<file path="src/rtl/freq_pkg.sv">
// freq_pkg: shared constants for the frequency-step counter
// default geometry, post-divider encodings and rate helpers
package freq_pkg;

  localparam int DEF_WIDTH = 8;
  localparam int DEF_RESET_FREQ = 0;
  localparam logic [1:0] DEF_RESET_DIV = 2'd0;

  localparam logic [1:0] DIV1 = 2'd0;
  localparam logic [1:0] DIV2 = 2'd1;
  localparam logic [1:0] DIV4 = 2'd2;
  localparam logic [1:0] DIV8 = 2'd3;

  localparam int DIV_CNT_W = 3;

  // low bits of the post-divider counter that must all be set
  function automatic logic [DIV_CNT_W-1:0] div_mask(
    input logic [1:0] sel
  );
    logic [DIV_CNT_W-1:0] m;
    m = '0;
    unique case (sel)
      DIV1: m = 3'b000;
      DIV2: m = 3'b001;
      DIV4: m = 3'b011;
      DIV8: m = 3'b111;
      default: m = 3'b000;
    endcase
    return m;
  endfunction

  // clocks between steps for a given rate setting
  function automatic int unsigned step_period(
    input int unsigned freq,
    input logic [1:0] sel
  );
    return (freq + 32'd1) << sel;
  endfunction

endpackage

</file>
<file path="src/rtl/freq_step_counter_if.sv">
// freq_step_counter_if: rate control in, phase/status out
// master drives rate settings, slave is the counter
interface freq_step_counter_if
  import freq_pkg::*;
#(
  parameter int WIDTH = DEF_WIDTH
) ();

  logic             en;
  logic             ld;
  logic [WIDTH-1:0] freq_in;
  logic [1:0]       div_sel;
  logic [WIDTH-1:0] count;
  logic             tick;
  logic             wrap;
  logic             pending;

  modport master (
    output en,
    output ld,
    output freq_in,
    output div_sel,
    input  count,
    input  tick,
    input  wrap,
    input  pending
  );

  modport slave (
    input  en,
    input  ld,
    input  freq_in,
    input  div_sel,
    output count,
    output tick,
    output wrap,
    output pending
  );

endinterface

</file>
<file path="src/rtl/freq_prescaler.sv">
// freq_prescaler: reloadable down-counter, one stage event
// per (reload_val+1) enabled clocks; load forces a new phase
module freq_prescaler
  import freq_pkg::*;
#(
  parameter int           W       = DEF_WIDTH,
  parameter logic [W-1:0] RST_VAL = '0
) (
  input  logic         clk,
  input  logic         rst,
  input  logic         en,
  input  logic         load,
  input  logic [W-1:0] load_val,
  input  logic [W-1:0] reload_val,
  output logic         stage
);

  localparam logic [W-1:0] ONE = W'(1);

  logic [W-1:0] pre_cnt;

  assign stage = en && (pre_cnt == '0);

  // load wins over reload; count holds while disabled
  always_ff @(posedge clk or posedge rst) begin
    if (rst) begin
      pre_cnt <= RST_VAL;
    end else if (load) begin
      pre_cnt <= load_val;
    end else if (stage) begin
      pre_cnt <= reload_val;
    end else if (en) begin
      pre_cnt <= pre_cnt - ONE;
    end
  end

endmodule

</file>
<file path="src/rtl/freq_step_counter.sv">
// freq_step_counter: prescaled, post-divided phase counter
// rate changes are shadowed and only applied at a phase wrap
module freq_step_counter
  import freq_pkg::*;
#(
  parameter int               WIDTH      = DEF_WIDTH,
  parameter logic [WIDTH-1:0] RESET_FREQ = WIDTH'(DEF_RESET_FREQ),
  parameter logic [1:0]       RESET_DIV  = DEF_RESET_DIV
) (
  input logic                clk,
  input logic                rst,
  freq_step_counter_if.slave bus
);

  localparam logic [WIDTH-1:0] CNT_MAX = '1;
  localparam logic [WIDTH-1:0] CNT_ONE = WIDTH'(1);
  localparam logic [DIV_CNT_W-1:0] DIV_ONE = DIV_CNT_W'(1);

  logic [WIDTH-1:0]     active_freq;
  logic [WIDTH-1:0]     shadow_freq;
  logic [1:0]           active_div;
  logic [1:0]           shadow_div;
  logic [DIV_CNT_W-1:0] div_cnt;
  logic [DIV_CNT_W-1:0] mask;
  logic [WIDTH-1:0]     count_q;
  logic                 tick_q;
  logic                 wrap_q;
  logic                 pending_q;
  logic                 stage;
  logic                 step;
  logic                 at_max;
  logic                 apply;

  freq_prescaler #(
    .W       (WIDTH),
    .RST_VAL (RESET_FREQ)
  ) u_pre (
    .clk        (clk),
    .rst        (rst),
    .en         (bus.en),
    .load       (apply),
    .load_val   (shadow_freq),
    .reload_val (active_freq),
    .stage      (stage)
  );

  // step/apply decode from current state
  always_comb begin
    mask   = div_mask(active_div);
    step   = stage && ((div_cnt & mask) == mask);
    at_max = (count_q == CNT_MAX);
    apply  = pending_q && ((step && at_max) || !bus.en);
  end

  // shadow capture on every load strobe
  always_ff @(posedge clk or posedge rst) begin
    if (rst) begin
      shadow_freq <= '0;
      shadow_div  <= '0;
    end else if (bus.ld) begin
      shadow_freq <= bus.freq_in;
      shadow_div  <= bus.div_sel;
    end
  end

  // a load on the apply edge keeps the new value pending
  always_ff @(posedge clk or posedge rst) begin
    if (rst) begin
      pending_q <= 1'b0;
    end else if (bus.ld) begin
      pending_q <= 1'b1;
    end else if (apply) begin
      pending_q <= 1'b0;
    end
  end

  // active rate takes the pre-edge shadow
  always_ff @(posedge clk or posedge rst) begin
    if (rst) begin
      active_freq <= RESET_FREQ;
      active_div  <= RESET_DIV;
    end else if (apply) begin
      active_freq <= shadow_freq;
      active_div  <= shadow_div;
    end
  end

  // post-divider restarts with the new rate
  always_ff @(posedge clk or posedge rst) begin
    if (rst) begin
      div_cnt <= '0;
    end else if (apply) begin
      div_cnt <= '0;
    end else if (stage) begin
      div_cnt <= div_cnt + DIV_ONE;
    end
  end

  // phase advance with registered tick/wrap pulses
  always_ff @(posedge clk or posedge rst) begin
    if (rst) begin
      count_q <= '0;
      tick_q  <= 1'b0;
      wrap_q  <= 1'b0;
    end else if (step) begin
      count_q <= count_q + CNT_ONE;
      tick_q  <= 1'b1;
      wrap_q  <= at_max;
    end else begin
      tick_q  <= 1'b0;
      wrap_q  <= 1'b0;
    end
  end

  assign bus.count   = count_q;
  assign bus.tick    = tick_q;
  assign bus.wrap    = wrap_q;
  assign bus.pending = pending_q;

endmodule
</file>
<file path="src/flat_wrapper.sv">
// flat-port wrapper written by rule: the top's interface ports become plain ports
module freq_step_counter_flat import freq_pkg::*;
#(
  parameter int               WIDTH      = DEF_WIDTH,
  parameter logic [WIDTH-1:0] RESET_FREQ = WIDTH'(DEF_RESET_FREQ),
  parameter logic [1:0]       RESET_DIV  = DEF_RESET_DIV
)
  (clk, rst, bus_en, bus_ld, bus_freq_in, bus_div_sel, bus_count, bus_tick, bus_wrap, bus_pending);
  freq_step_counter_if #(.WIDTH(WIDTH)) bus_i ();
  input logic clk;
  input logic rst;
  input wire logic [$bits(bus_i.en)-1:0] bus_en;
  input wire logic [$bits(bus_i.ld)-1:0] bus_ld;
  input wire logic [$bits(bus_i.freq_in)-1:0] bus_freq_in;
  input wire logic [$bits(bus_i.div_sel)-1:0] bus_div_sel;
  output wire logic [$bits(bus_i.count)-1:0] bus_count;
  output wire logic [$bits(bus_i.tick)-1:0] bus_tick;
  output wire logic [$bits(bus_i.wrap)-1:0] bus_wrap;
  output wire logic [$bits(bus_i.pending)-1:0] bus_pending;
  assign bus_i.en = bus_en;
  assign bus_i.ld = bus_ld;
  assign bus_i.freq_in = bus_freq_in;
  assign bus_i.div_sel = bus_div_sel;
  assign bus_count = bus_i.count;
  assign bus_tick = bus_i.tick;
  assign bus_wrap = bus_i.wrap;
  assign bus_pending = bus_i.pending;
  freq_step_counter #(.WIDTH(WIDTH), .RESET_FREQ(RESET_FREQ), .RESET_DIV(RESET_DIV)) u_core (.clk(clk), .rst(rst), .bus(bus_i));
endmodule
</file>
<file path="config.mk">
export PLATFORM = ihp-sg13g2
export DESIGN_NAME = freq_step_counter_flat
export DESIGN_NICKNAME = d
export VERILOG_FILES = /design/src/rtl/freq_pkg.sv /design/src/rtl/freq_step_counter_if.sv /design/src/rtl/freq_prescaler.sv /design/src/rtl/freq_step_counter.sv /design/src/flat_wrapper.sv
export SDC_FILE = /design/constraint.sdc
export NUM_CORES = 1
export LEC_CHECK = 0
export BUFFER_PORTS_ARGS = -buffer_cell sg13g2_buf_2
export CORE_ASPECT_RATIO = 1.5
export CORE_MARGIN = 20
export CORE_UTILIZATION = 39
export CTS_CLUSTER_SIZE = 4
export DETAILED_ROUTE_END_ITERATION = 8
export GPL_ROUTABILITY_DRIVEN = 0
export GPL_TIMING_DRIVEN = 0
export PLACE_DENSITY = 0.57
export SYNTH_ARGS = -nofsm -noshare
export SYNTH_HDL_FRONTEND = slang
export SYNTH_HIERARCHICAL = 1
export SYNTH_SLANG_ARGS = --single-unit
</file>
<file path="constraint.sdc">
create_clock -name clk -period 4.2 [get_ports clk]
set_input_delay 0.63 -clock clk [delete_from_list [all_inputs] [get_ports clk]]
set_output_delay 0.63 -clock clk [all_outputs]
set_load 0.02 [all_outputs]
</file>
<file path="ihp-sg13g2_excerpts/config.mk">
# Excerpt of ihp-sg13g2/config.mk
# The design's config.mk overrides what is set with ?=.
export DONT_USE_CELLS += \
sg13g2_lgcp_1 \
sg13g2_sighold \
sg13g2_slgcp_1 \
sg13g2_dfrbp_2
export IO_PLACER_V ?= Metal2
export IO_PLACER_H ?= Metal3
export CORE_MARGIN ?= 17.5
export PLACE_DENSITY ?= 0.65
export MIN_ROUTING_LAYER    ?= Metal2
export MAX_ROUTING_LAYER    ?= Metal5
</file>
<file path="ihp-sg13g2_excerpts/tech.lef">
# Excerpt of ihp-sg13g2/lef/sg13g2_tech.lef
LAYER Metal1
  TYPE ROUTING ;
  DIRECTION HORIZONTAL ;
  PITCH 0.42 ;
  WIDTH 0.16 ;
END Metal1
LAYER Metal2
  TYPE ROUTING ;
  DIRECTION VERTICAL ;
  PITCH 0.48 ;
  WIDTH 0.20 ;
END Metal2
LAYER Metal3
  TYPE ROUTING ;
  DIRECTION HORIZONTAL ;
  PITCH 0.42 ;
  WIDTH 0.20 ;
END Metal3
LAYER Metal4
  TYPE ROUTING ;
  DIRECTION VERTICAL ;
  PITCH 0.48 ;
  WIDTH 0.20 ;
END Metal4
LAYER Metal5
  TYPE ROUTING ;
  DIRECTION HORIZONTAL ;
  PITCH 0.42 ;
  WIDTH 0.20 ;
END Metal5
# Excerpt of ihp-sg13g2/lef/sg13g2_stdcell.lef
SITE CoreSite
  CLASS CORE ;
  SIZE 0.48 BY 3.78 ;
END CoreSite
</file>
<file path="ihp-sg13g2_excerpts/setRC.tcl">
# Excerpt of ihp-sg13g2/setRC.tcl
# kohm/um and pF/um, for estimates until the routed wires are extracted.
set_layer_rc -layer Metal2 -resistance 2.53519E-03 -capacitance 1.69121E-04
set_layer_rc -layer Metal3 -resistance 1.54329E-03 -capacitance 1.82832E-04
set_layer_rc -layer Metal4 -resistance 6.31424E-04 -capacitance 1.66454E-04
set_layer_rc -layer Metal5 -resistance 6.84051E-04 -capacitance 8.57431E-05
set_wire_rc -signal -resistance 2.07259E-03 -capacitance 1.73072E-04
set_wire_rc -clock -resistance 2.48603E-03 -capacitance 1.44812E-04
</file>
<file path="ihp-sg13g2_excerpts/cells.lib">
/* Parts of the Liberty data used for synthesis and timing (excerpt, values as in the source).
   Cells: for some kinds of gate, the type with the most instances after synthesis. Some cells of
   the worst setup path after synthesis are included. Delay tables are given for some arcs of that
   path, cut to the rows and columns near its slews and loads. Of an arc's conditions, only those
   that set its delay on the path are kept. The other tables are samples, cut to their first index
   points. Everything else is left out. */
/* ihp-sg13g2/lib/sg13g2_stdcell_typ_1p20V_25C.lib */
library (sg13g2_stdcell_typ_1p20V_25C) {
  delay_model : table_lookup;
  capacitive_load_unit (1,pf);
  leakage_power_unit : "1pW";
  time_unit : "1ns";
  voltage_unit : "1V";
  nom_temperature : 25;
  nom_voltage : 1.2;
  operating_conditions (sg13g2_stdcell_typ_1p20V_25C) {
    process : 1;
    temperature : 25;
    voltage : 1.2;
  }
  power_lut_template (POWER_7x7ds1) {
    variable_1 : input_transition_time;
    variable_2 : total_output_net_capacitance;
  }
  lu_table_template (TIMING_DELAY_7x7ds1) {
    variable_1 : input_net_transition;
    variable_2 : total_output_net_capacitance;
  }
  power_lut_template (passive_POWER_7x1ds1) {
    variable_1 : input_transition_time;
  }
  cell (sg13g2_a21o_1) {
    area : 12.7008;
    pin (X) {
      direction : "output";
      function : "((A1*A2)+B1)";
      timing () {
        related_pin : "A1";
        timing_sense : positive_unate;
        timing_type : combinational;
        when : "!B1";
        cell_rise (TIMING_DELAY_7x7ds1) {
          index_1 ("0.174, 0.3294");
          index_2 ("0.001, 0.0234");
          values ( \
            "0.142067, 0.214006", \
            "0.179515, 0.252822" \
          );
        }
      }
    }
    pin (A1) {
      direction : "input";
      capacitance : 0.00271758;
    }
    pin (A2) {
      direction : "input";
      capacitance : 0.00280734;
    }
    pin (B1) {
      direction : "input";
      capacitance : 0.00263163;
    }
  }
  cell (sg13g2_buf_1) {
    area : 7.2576;
    pin (X) {
      direction : "output";
      function : "A";
      timing () {
        related_pin : "A";
        timing_sense : positive_unate;
        timing_type : combinational;
        cell_rise (TIMING_DELAY_7x7ds1) {
          index_1 ("0.0186, 0.0966, 0.174");
          index_2 ("0.0234, 0.039, 0.0648");
          values ( \
            "0.115315, 0.158891, 0.230819", \
            "0.149228, 0.192875, 0.26469", \
            "0.170779, 0.214343, 0.286279" \
          );
        }
      }
    }
    pin (A) {
      direction : "input";
      capacitance : 0.00226339;
    }
  }
  cell (sg13g2_dfrbpq_1) {
    area : 48.9888;
    cell_leakage_power : 510.516;
    pin (Q) {
      direction : "output";
      function : "IQ";
    }
    pin (CLK) {
      direction : "input";
      capacitance : 0.00276968;
      internal_power () {
        rise_power (passive_POWER_7x1ds1) {
          index_1 ("0.0186, 0.0966, 0.174");
          values ( \
            "0.0110468, 0.0106605, 0.0106869" \
          );
        }
      }
    }
    pin (D) {
      direction : "input";
      capacitance : 0.00141962;
    }
    pin (RESET_B) {
      direction : "input";
      capacitance : 0.00508666;
    }
    ff (IQ,IQN) {
      clear : "RESET_B'";
      clocked_on : "CLK";
      next_state : "D";
    }
  }
  cell (sg13g2_inv_1) {
    area : 5.4432;
    cell_leakage_power : 63.0032;
    pin (Y) {
      direction : "output";
      function : "!(A)";
    }
    pin (A) {
      direction : "input";
      capacitance : 0.00286745;
    }
  }
  cell (sg13g2_inv_2) {
    area : 7.2576;
    pin (Y) {
      direction : "output";
      function : "!(A)";
      timing () {
        related_pin : "A";
        timing_sense : negative_unate;
        timing_type : combinational;
        cell_rise (TIMING_DELAY_7x7ds1) {
          index_1 ("0.0966, 0.174, 0.3294");
          index_2 ("0.001, 0.0468");
          values ( \
            "0.0336635, 0.126716", \
            "0.0413265, 0.160105", \
            "0.0504743, 0.212087" \
          );
        }
      }
    }
    pin (A) {
      direction : "input";
      capacitance : 0.00567488;
    }
  }
  cell (sg13g2_mux2_1) {
    area : 18.144;
    cell_leakage_power : 246.339;
    pin (X) {
      direction : "output";
      function : "(!S*A0)+(S*A1)";
      internal_power () {
        related_pin : "S";
        rise_power (POWER_7x7ds1) {
          index_1 ("0.0186, 0.0966, 0.174");
          index_2 ("0.001, 0.0234, 0.039");
          values ( \
            "0.00907677, 0.00945737, 0.00948487", \
            "0.00898543, 0.00934673, 0.00940513", \
            "0.00895423, 0.00924473, 0.00930633" \
          );
        }
      }
    }
    pin (A0) {
      direction : "input";
      capacitance : 0.00278055;
    }
    pin (A1) {
      direction : "input";
      capacitance : 0.00288461;
    }
    pin (S) {
      direction : "input";
      capacitance : 0.00505031;
    }
  }
  cell (sg13g2_nand2_1) {
    area : 7.2576;
    pin (Y) {
      direction : "output";
      function : "!(A*B)";
      timing () {
        related_pin : "B";
        timing_sense : negative_unate;
        timing_type : combinational;
        cell_fall (TIMING_DELAY_7x7ds1) {
          index_1 ("0.0186, 0.0966");
          index_2 ("0.001, 0.0234");
          values ( \
            "0.0350609, 0.128175", \
            "0.0596944, 0.16506" \
          );
        }
      }
    }
    pin (A) {
      direction : "input";
      capacitance : 0.00288593;
    }
    pin (B) {
      direction : "input";
      capacitance : 0.00297812;
    }
  }
  cell (sg13g2_nor2b_1) {
    area : 9.072;
    pin (Y) {
      direction : "output";
      function : "!(A+!B_N)";
      timing () {
        related_pin : "B_N";
        timing_sense : positive_unate;
        timing_type : combinational;
        cell_rise (TIMING_DELAY_7x7ds1) {
          index_1 ("0.0186, 0.0966, 0.174");
          index_2 ("0.001, 0.0234, 0.039");
          values ( \
            "0.0718906, 0.203199, 0.292994", \
            "0.105429, 0.236985, 0.327056", \
            "0.126989, 0.258726, 0.348764" \
          );
        }
      }
    }
    pin (A) {
      direction : "input";
      capacitance : 0.00292348;
    }
    pin (B_N) {
      direction : "input";
      capacitance : 0.00226593;
    }
  }
  cell (sg13g2_o21ai_1) {
    area : 9.072;
    pin (Y) {
      direction : "output";
      function : "!((A1+A2)*B1)";
      timing () {
        related_pin : "A1";
        timing_sense : negative_unate;
        timing_type : combinational;
        cell_fall (TIMING_DELAY_7x7ds1) {
          index_1 ("0.0186, 0.0966");
          index_2 ("0.001, 0.0234");
          values ( \
            "0.0463427, 0.141384", \
            "0.0732122, 0.176555" \
          );
        }
      }
    }
    pin (A1) {
      direction : "input";
      capacitance : 0.00337155;
    }
    pin (A2) {
      direction : "input";
      capacitance : 0.0033406;
    }
    pin (B1) {
      direction : "input";
      capacitance : 0.00320963;
    }
  }
}
</file>
Word level (Yosys, flattened, before mapping)
Index checks and enable logic that the tools add are counted.
{ "totals": {"regBits": 42, "inputBits": 14, "out_inout_bits": 11} }
{ "classes": {"bitwise_logic": 1, "add_sub_neg": 3, "mux": 10, "n_eq_ne": 5, "n_reduce_logical": 11} }
{ "op_table": {"columns": ["operator", "n"], "rows": [
  ["$mux W8", 3],
  ["$pmux W3 S4", 1],
  ["$add A8 B1 Y8 const B", 1],
  ["$eq A8 B8 Y1 const B", 1],
  ["$logic_not A8 Y1", 1],
  ["$sub A8 B1 Y8 const B", 1],
  ["$mux W3", 2],
  ["$eq A2 B2 Y1 const B", 2],
  ["$logic_and A1 B1 Y1", 4],
  ["$mux W1", 4],
  ["$reduce_bool A2 Y1", 2],
  ["$add A3 B1 Y3 const B", 1],
  ["$and A3 B3 Y3", 1],
  ["$eq A3 B3 Y1", 1],
  ["$reduce_bool A3 Y1", 1],
  ["$eq A2 B1 Y1 const B", 1],
  ["$logic_not A2 Y1", 1],
  ["$logic_not A1 Y1", 1],
  ["$logic_or A1 B1 Y1", 1]
]} }

Logic depth before layout (Yosys ltp)
{ "depth": {"ltp_word": 10, "ltp_mapped": 13, "ltp_nobuf": 10} }

Hierarchy
Netlist, hierarchy kept.
{ "by_module_without_submodules": {"columns": ["mod", "n_inst", "seq_area_each_um2", "cells_each", "area_each_um2"], "rows": [
  ["freq_step_counter", 1, 1665.6, 98, 2549.2],
  ["freq_prescaler", 1, 391.9, 77, 1017.8]
]} }

Worst setup path after synthesis
No wires, ideal clock.
{ "synth_path": {"kind": "in2reg", "start": "input port bus_en", "end": "register u_core.u_pre.pre_cnt[1]", "path_slack_ps": 1911, "path_stages": 12, "t_arrival_ps": 2165, "setup_ps": 124, "t_required_ps": 4076, "cell_sequence": "buf_2 > nand4_1 > inv_2 > nand2_1 > nor3_2 > a21o_1 > buf_8 > buf_16 > buf_1 > buf_1 > nor2b_1 > o21ai_1"} }
{ "synth_between": {"elab_chain_len": 6, "word_cells_on_any_way": 9, "classes_between": "mux: 2; reduce/logical: 7"} }
{ "synth_rtl": {"columns": ["element", "line", "rtl"], "rows": [
  ["start, declared", "flat_wrapper.sv:12", "input wire logic [$bits(bus_i.en)-1:0] bus_en;"],
  ["$logic_and A1 B1 Y1 *", "freq_prescaler.sv:22", "assign stage = en && (pre_cnt == '0);"],
  ["named net u_core.stage", "freq_step_counter.sv:29", "logic stage;"],
  ["$logic_and A1 B1 Y1 *", "freq_step_counter.sv:50", "step = stage && ((div_cnt & mask) == mask);"],
  ["$logic_and A1 B1 Y1 *", "freq_step_counter.sv:52", "apply = pending_q && ((step && at_max) || !bus.en);"],
  ["$logic_or A1 B1 Y1 *", "freq_step_counter.sv:52", null],
  ["$logic_and A1 B1 Y1 *", "freq_step_counter.sv:52", null],
  ["named net u_core.apply", "freq_step_counter.sv:32", "logic apply;"],
  ["$reduce_bool A3 Y1 (no line) or $mux W8 (tied branches)", null, null],
  ["end signal, assigned", "freq_prescaler.sv:29", "pre_cnt <= load_val;"],
  ["end signal, assigned", "freq_prescaler.sv:31", "pre_cnt <= reload_val;"],
  ["end signal, assigned", "freq_prescaler.sv:33", "pre_cnt <= pre_cnt - ONE;"],
  ["end, declared", "freq_prescaler.sv:20", "logic [W-1:0] pre_cnt;"]
]} }
Mark *: on every way through the listed nets, which the timed path passes. The rest lies on a longest branch.
A chain may end at the register's enable or synchronous reset.

Final worst setup path
Same ends and word-level chain as after synthesis.

Use of the excerpt's cells after synthesis
{ "synth_cell_usage": {"columns": ["cell", "n", "total_area_um2"], "rows": [
  ["dfrbpq_1", 42, 2057.5],
  ["mux2_1", 17, 308.4],
  ["inv_1", 15, 81.6],
  ["o21ai_1", 11, 99.8],
  ["nand2_1", 7, 50.8],
  ["a21o_1", 3, 38.1],
  ["buf_1", 3, 21.8],
  ["nor2b_1", 2, 18.1],
  ["inv_2", 1, 7.3],
  ["other types (25)", 74, 883.5],
  ["total", 175, 3567.0]
]} }

Slew, load and delay along the worst setup path after synthesis
No wires, ideal clock.
{ "synth_launch": {"kind": "in2reg", "input_arrival_ns": 0.6300} }
{ "synth_path_arcs": {"columns": ["cell", "pins", "edges", "in_slew_ns", "load_cap_pF", "arc_delay_ns", "out_arrival_ns"], "rows": [
  ["buf_2", "A to X", "rise to rise", 0.0000, 0.0272, 0.0870, 0.7170],
  ["nand4_1", "B to Y", "rise to fall", 0.0654, 0.0204, 0.2442, 0.9612],
  ["inv_2", "A to Y", "fall to rise", 0.2553, 0.0204, 0.1058, 1.0671],
  ["nand2_1", "B to Y", "rise to fall", 0.0878, 0.0054, 0.0773, 1.1444],
  ["nor3_2", "C to Y", "fall to rise", 0.0611, 0.0295, 0.1902, 1.3346],
  ["a21o_1", "A1 to X", "rise to rise", 0.2196, 0.0087, 0.1779, 1.5125],
  ["buf_8", "A to X", "rise to rise", 0.0546, 0.0377, 0.0878, 1.6003],
  ["buf_16", "A to X", "rise to rise", 0.0336, 0.0419, 0.0713, 1.6716],
  ["buf_1", "A to X", "rise to rise", 0.0250, 0.0285, 0.1322, 1.8039],
  ["buf_1", "A to X", "rise to rise", 0.1241, 0.0291, 0.1729, 1.9768],
  ["nor2b_1", "B_N to Y", "rise to rise", 0.1272, 0.0035, 0.1284, 2.1052],
  ["o21ai_1", "A1 to Y", "rise to fall", 0.0508, 0.0014, 0.0593, 2.1645]
]} }
{ "synth_capture": {"t_arrival_ns": 2.1645, "t_required_ns": 4.0758, "path_slack_ns": 1.9113} }

==> metrics.txt <==
clock buffer depth 2; power per cell area approximately 220 mW/mm²; DRC viols 0; YS warnings 5; IO buf count 24; Max IR drop VDD 2.36 mV; Die X 118 µm; most common cell after layout, fill and taps aside dfrbpq_1; worst stage delay on the critical path 420 ps; final hold slack roughly 290 ps; sum of negative setup slack 0 ps; flops & latches, synth between 40 and 50; Bufs and invs on worst path 11; FF-to-FF End u_core/u_pre/pre_cnt[1]; P_leak roughly 320 nW; clk sinks 42; cts bufs inserted 9; later-pin clock latency in the skew report 230 ps; worst reg2reg path depth 15; Syn Area/Cell between 20 and 25 µm²; vias in the first global route around 1500; CTS Hold Bufs 0; Mapped Area 0.00357 mm²; wire per inst around 27 µm; Hold Startpoint u_core/bus.count[0]; critical path's slowest cell nand4_1; DRT Pass-1 Iters 4; # fillers just over 500; RSZ-0062 raised after global routing no; Final Cycle Share 71.7%; Crit path required time 4310 ps; Reg clk slew, reported paths about 50 ps; fmax 0.332 GHz; # diodes 0; DPL Wire Length 4610 µm; Synth Net Count between 150 and 200; I/O pin total 25; initial antenna violation count 0; CTS H-tree lvls 3; global-route wire length before repair 9640 µm; Slew @ Worst Pin 429 ps; CTS resizes 0; CP most frequent cell buf_1; Post-CTS Setup Bufs 0; Slew Viols, Final 0; HP Class flip-flop to flip-flop; most common flop cell mapped by yosys dfrbpq_1; via count 1406; type of origin of the critical path input pin; Crit Path Max Fanout 8; arrival time at the worst endpoint between 3000 and 4000 ps; Critical R2R Launch u_core/u_pre/pre_cnt[4]; Post-Route WL approximately 6000 µm; Setup Skew 4.57 ps; clk root buf buf_4; WHS Path Cells 1; Syn Inst Count approximately 180; core area 0.00882 mm²; Setup CP Type input pin to flip-flop; register area share after synthesis 57.7%; GRT overflow 0; initial core utilization roughly two fifths; Cell Chain, Critical Path buf_2, buf_2, buf_1, nand4_1, inv_2, nand2_1, nor3_2, buf_1, a21o_1, buf_8, buf_16, buf_1, buf_1, buf_1, buf_1, nor2b_1, o21ai_1; Slew headroom 82.9%; chip height around 160 µm; most frequent cells in the layout dfrbpq_1, buf_2, inv_1, mux2_1, buf_1; Final Setup Violations 0; Tmin final between 3000 and 4000 ps; final hold vios 0; Post-DRT Antenna Nets 0; max cap viols 0; max-fanout violation count 0; largest net degree at the start of global routing 9; Reg2Reg Setup Slack 1480 ps; delay-heaviest family, CP buffers and inverters; status finished, final reports clean; gr usage total under 10%; CP endpoint kind flip-flop; vias per inst 6.25; row count 30; Tapcells 0; CTS tree done; Layout Nets 235; Syn-to-layout area delta 12.9%; share of layout cells above drive strength 1 20.9%; distinct cell type count after synthesis 34; violation count after the first detailed-route iteration 50; Hold Path Sink u_core/bus.count[0]; die footprint 0.0186 mm²
==> routing by layer <==
metal / vias to the layer above / routed length, µm / global-route usage (%)
Metal5: - / 0 / 0
Metal4: 0 / 249 / 0
Metal3: 38 / 2270 / 6.59
Metal2: 637 / 3470 / 14.1
Metal1: 731 / - / -
==> state kept, by name (all words and copies together) (netlist names) <==
| register | flops |
|---|---|
| u_core/bus.tick | 1 |
| u_core/shadow_freq | 8 |
| u_core/bus.pending | 1 |
| u_core/bus.wrap | 1 |
| u_core/active_freq | 8 |
| u_core/div_cnt | 3 |
| u_core/bus.count | 8 |
| u_core/u_pre/pre_cnt | 8 |
| u_core/shadow_div | 2 |
| u_core/active_div | 2 |
==> worst max path at each step <==
stage,from,endpoint,slack [ps],cells after the start
4_1_cts,bus_en,u_core/u_pre/pre_cnt[1],1190,17
6_report,bus_en,u_core/u_pre/pre_cnt[1],1190,17
3_3_place_gp,bus_en,u_core/u_pre/pre_cnt[1],1310,13
3_5_place_dp,bus_en,u_core/u_pre/pre_cnt[1],950,17
2_1_floorplan,bus_en,u_core/u_pre/pre_cnt[1],1910,12
5_1_grt,bus_en,u_core/u_pre/pre_cnt[1],1010,17
==> layout make-up <==
class	instances	area (µm²)	share of cell area [%]
timing repair buffer	35	298	7.39
sequential	42	2060	51.1
multi-input combinational	111	1320	32.8
inverter	16	88.9	2.21
clock inverter	6	32.7	0.811
buffer	6	99.8	2.48
clock buffer	9	131	3.24
==> stage by stage <==
stage / total power [mW] / setup WS, ps / instance area, µm² / util [%] / cells
2_1_floorplan: 0.693 / 1910 / 3570 / - / 175
3_3_place_gp: 0.717 / 1310 / 3780 / 42.9 / 199
3_5_place_dp: 0.724 / 946 / 3860 / 43.8 / 210
4_1_cts: 0.897 / 1190 / 4030 / 45.7 / 225
5_1_grt: 0.925 / 1010 / 4030 / 45.7 / 225
6_report: 0.890 / 1190 / 4030 / 45.7 / 225
==> power by group <==
part           switching [mW]  internal [mW]  total [mW]
logic                  0.0456         0.0502      0.0959
clock network          0.0899         0.0829       0.173
registers              0.0251          0.596       0.621
total                   0.161          0.729       0.890
==> cell usage after synthesis, types with 2 or more instances <==
cell type | instances | area (µm²)
a21oi_1 | 9 | 81.6
nand3_1 | 5 | 45.4
nand2_1 | 7 | 50.8
nor2_1 | 13 | 94.3
nor2b_1 | 2 | 18.1
nand2b_1 | 3 | 27.2
inv_1 | 15 | 81.6
mux2_2 | 4 | 79.8
nor3_1 | 6 | 54.4
nor3_2 | 2 | 32.7
xnor2_1 | 8 | 116
o21ai_1 | 11 | 99.8
a21o_1 | 3 | 38.1
mux2_1 | 17 | 308
xor2_1 | 5 | 72.6
a22oi_1 | 2 | 21.7
dfrbpq_1 | 42 | 2060
buf_1 | 3 | 21.8
nand4_1 | 3 | 32.7
==> kinds of logic after synthesis <==
group	count (synthesis)	share of synthesized area [%]
compound gates	27	7.58
xor+xnor	13	5.29
buf+inv	22	5.29
flops	42	57.7
mux	21	10.9
simple gates	50	13.3
Note: power is estimated with default switching activity, not from simulation.
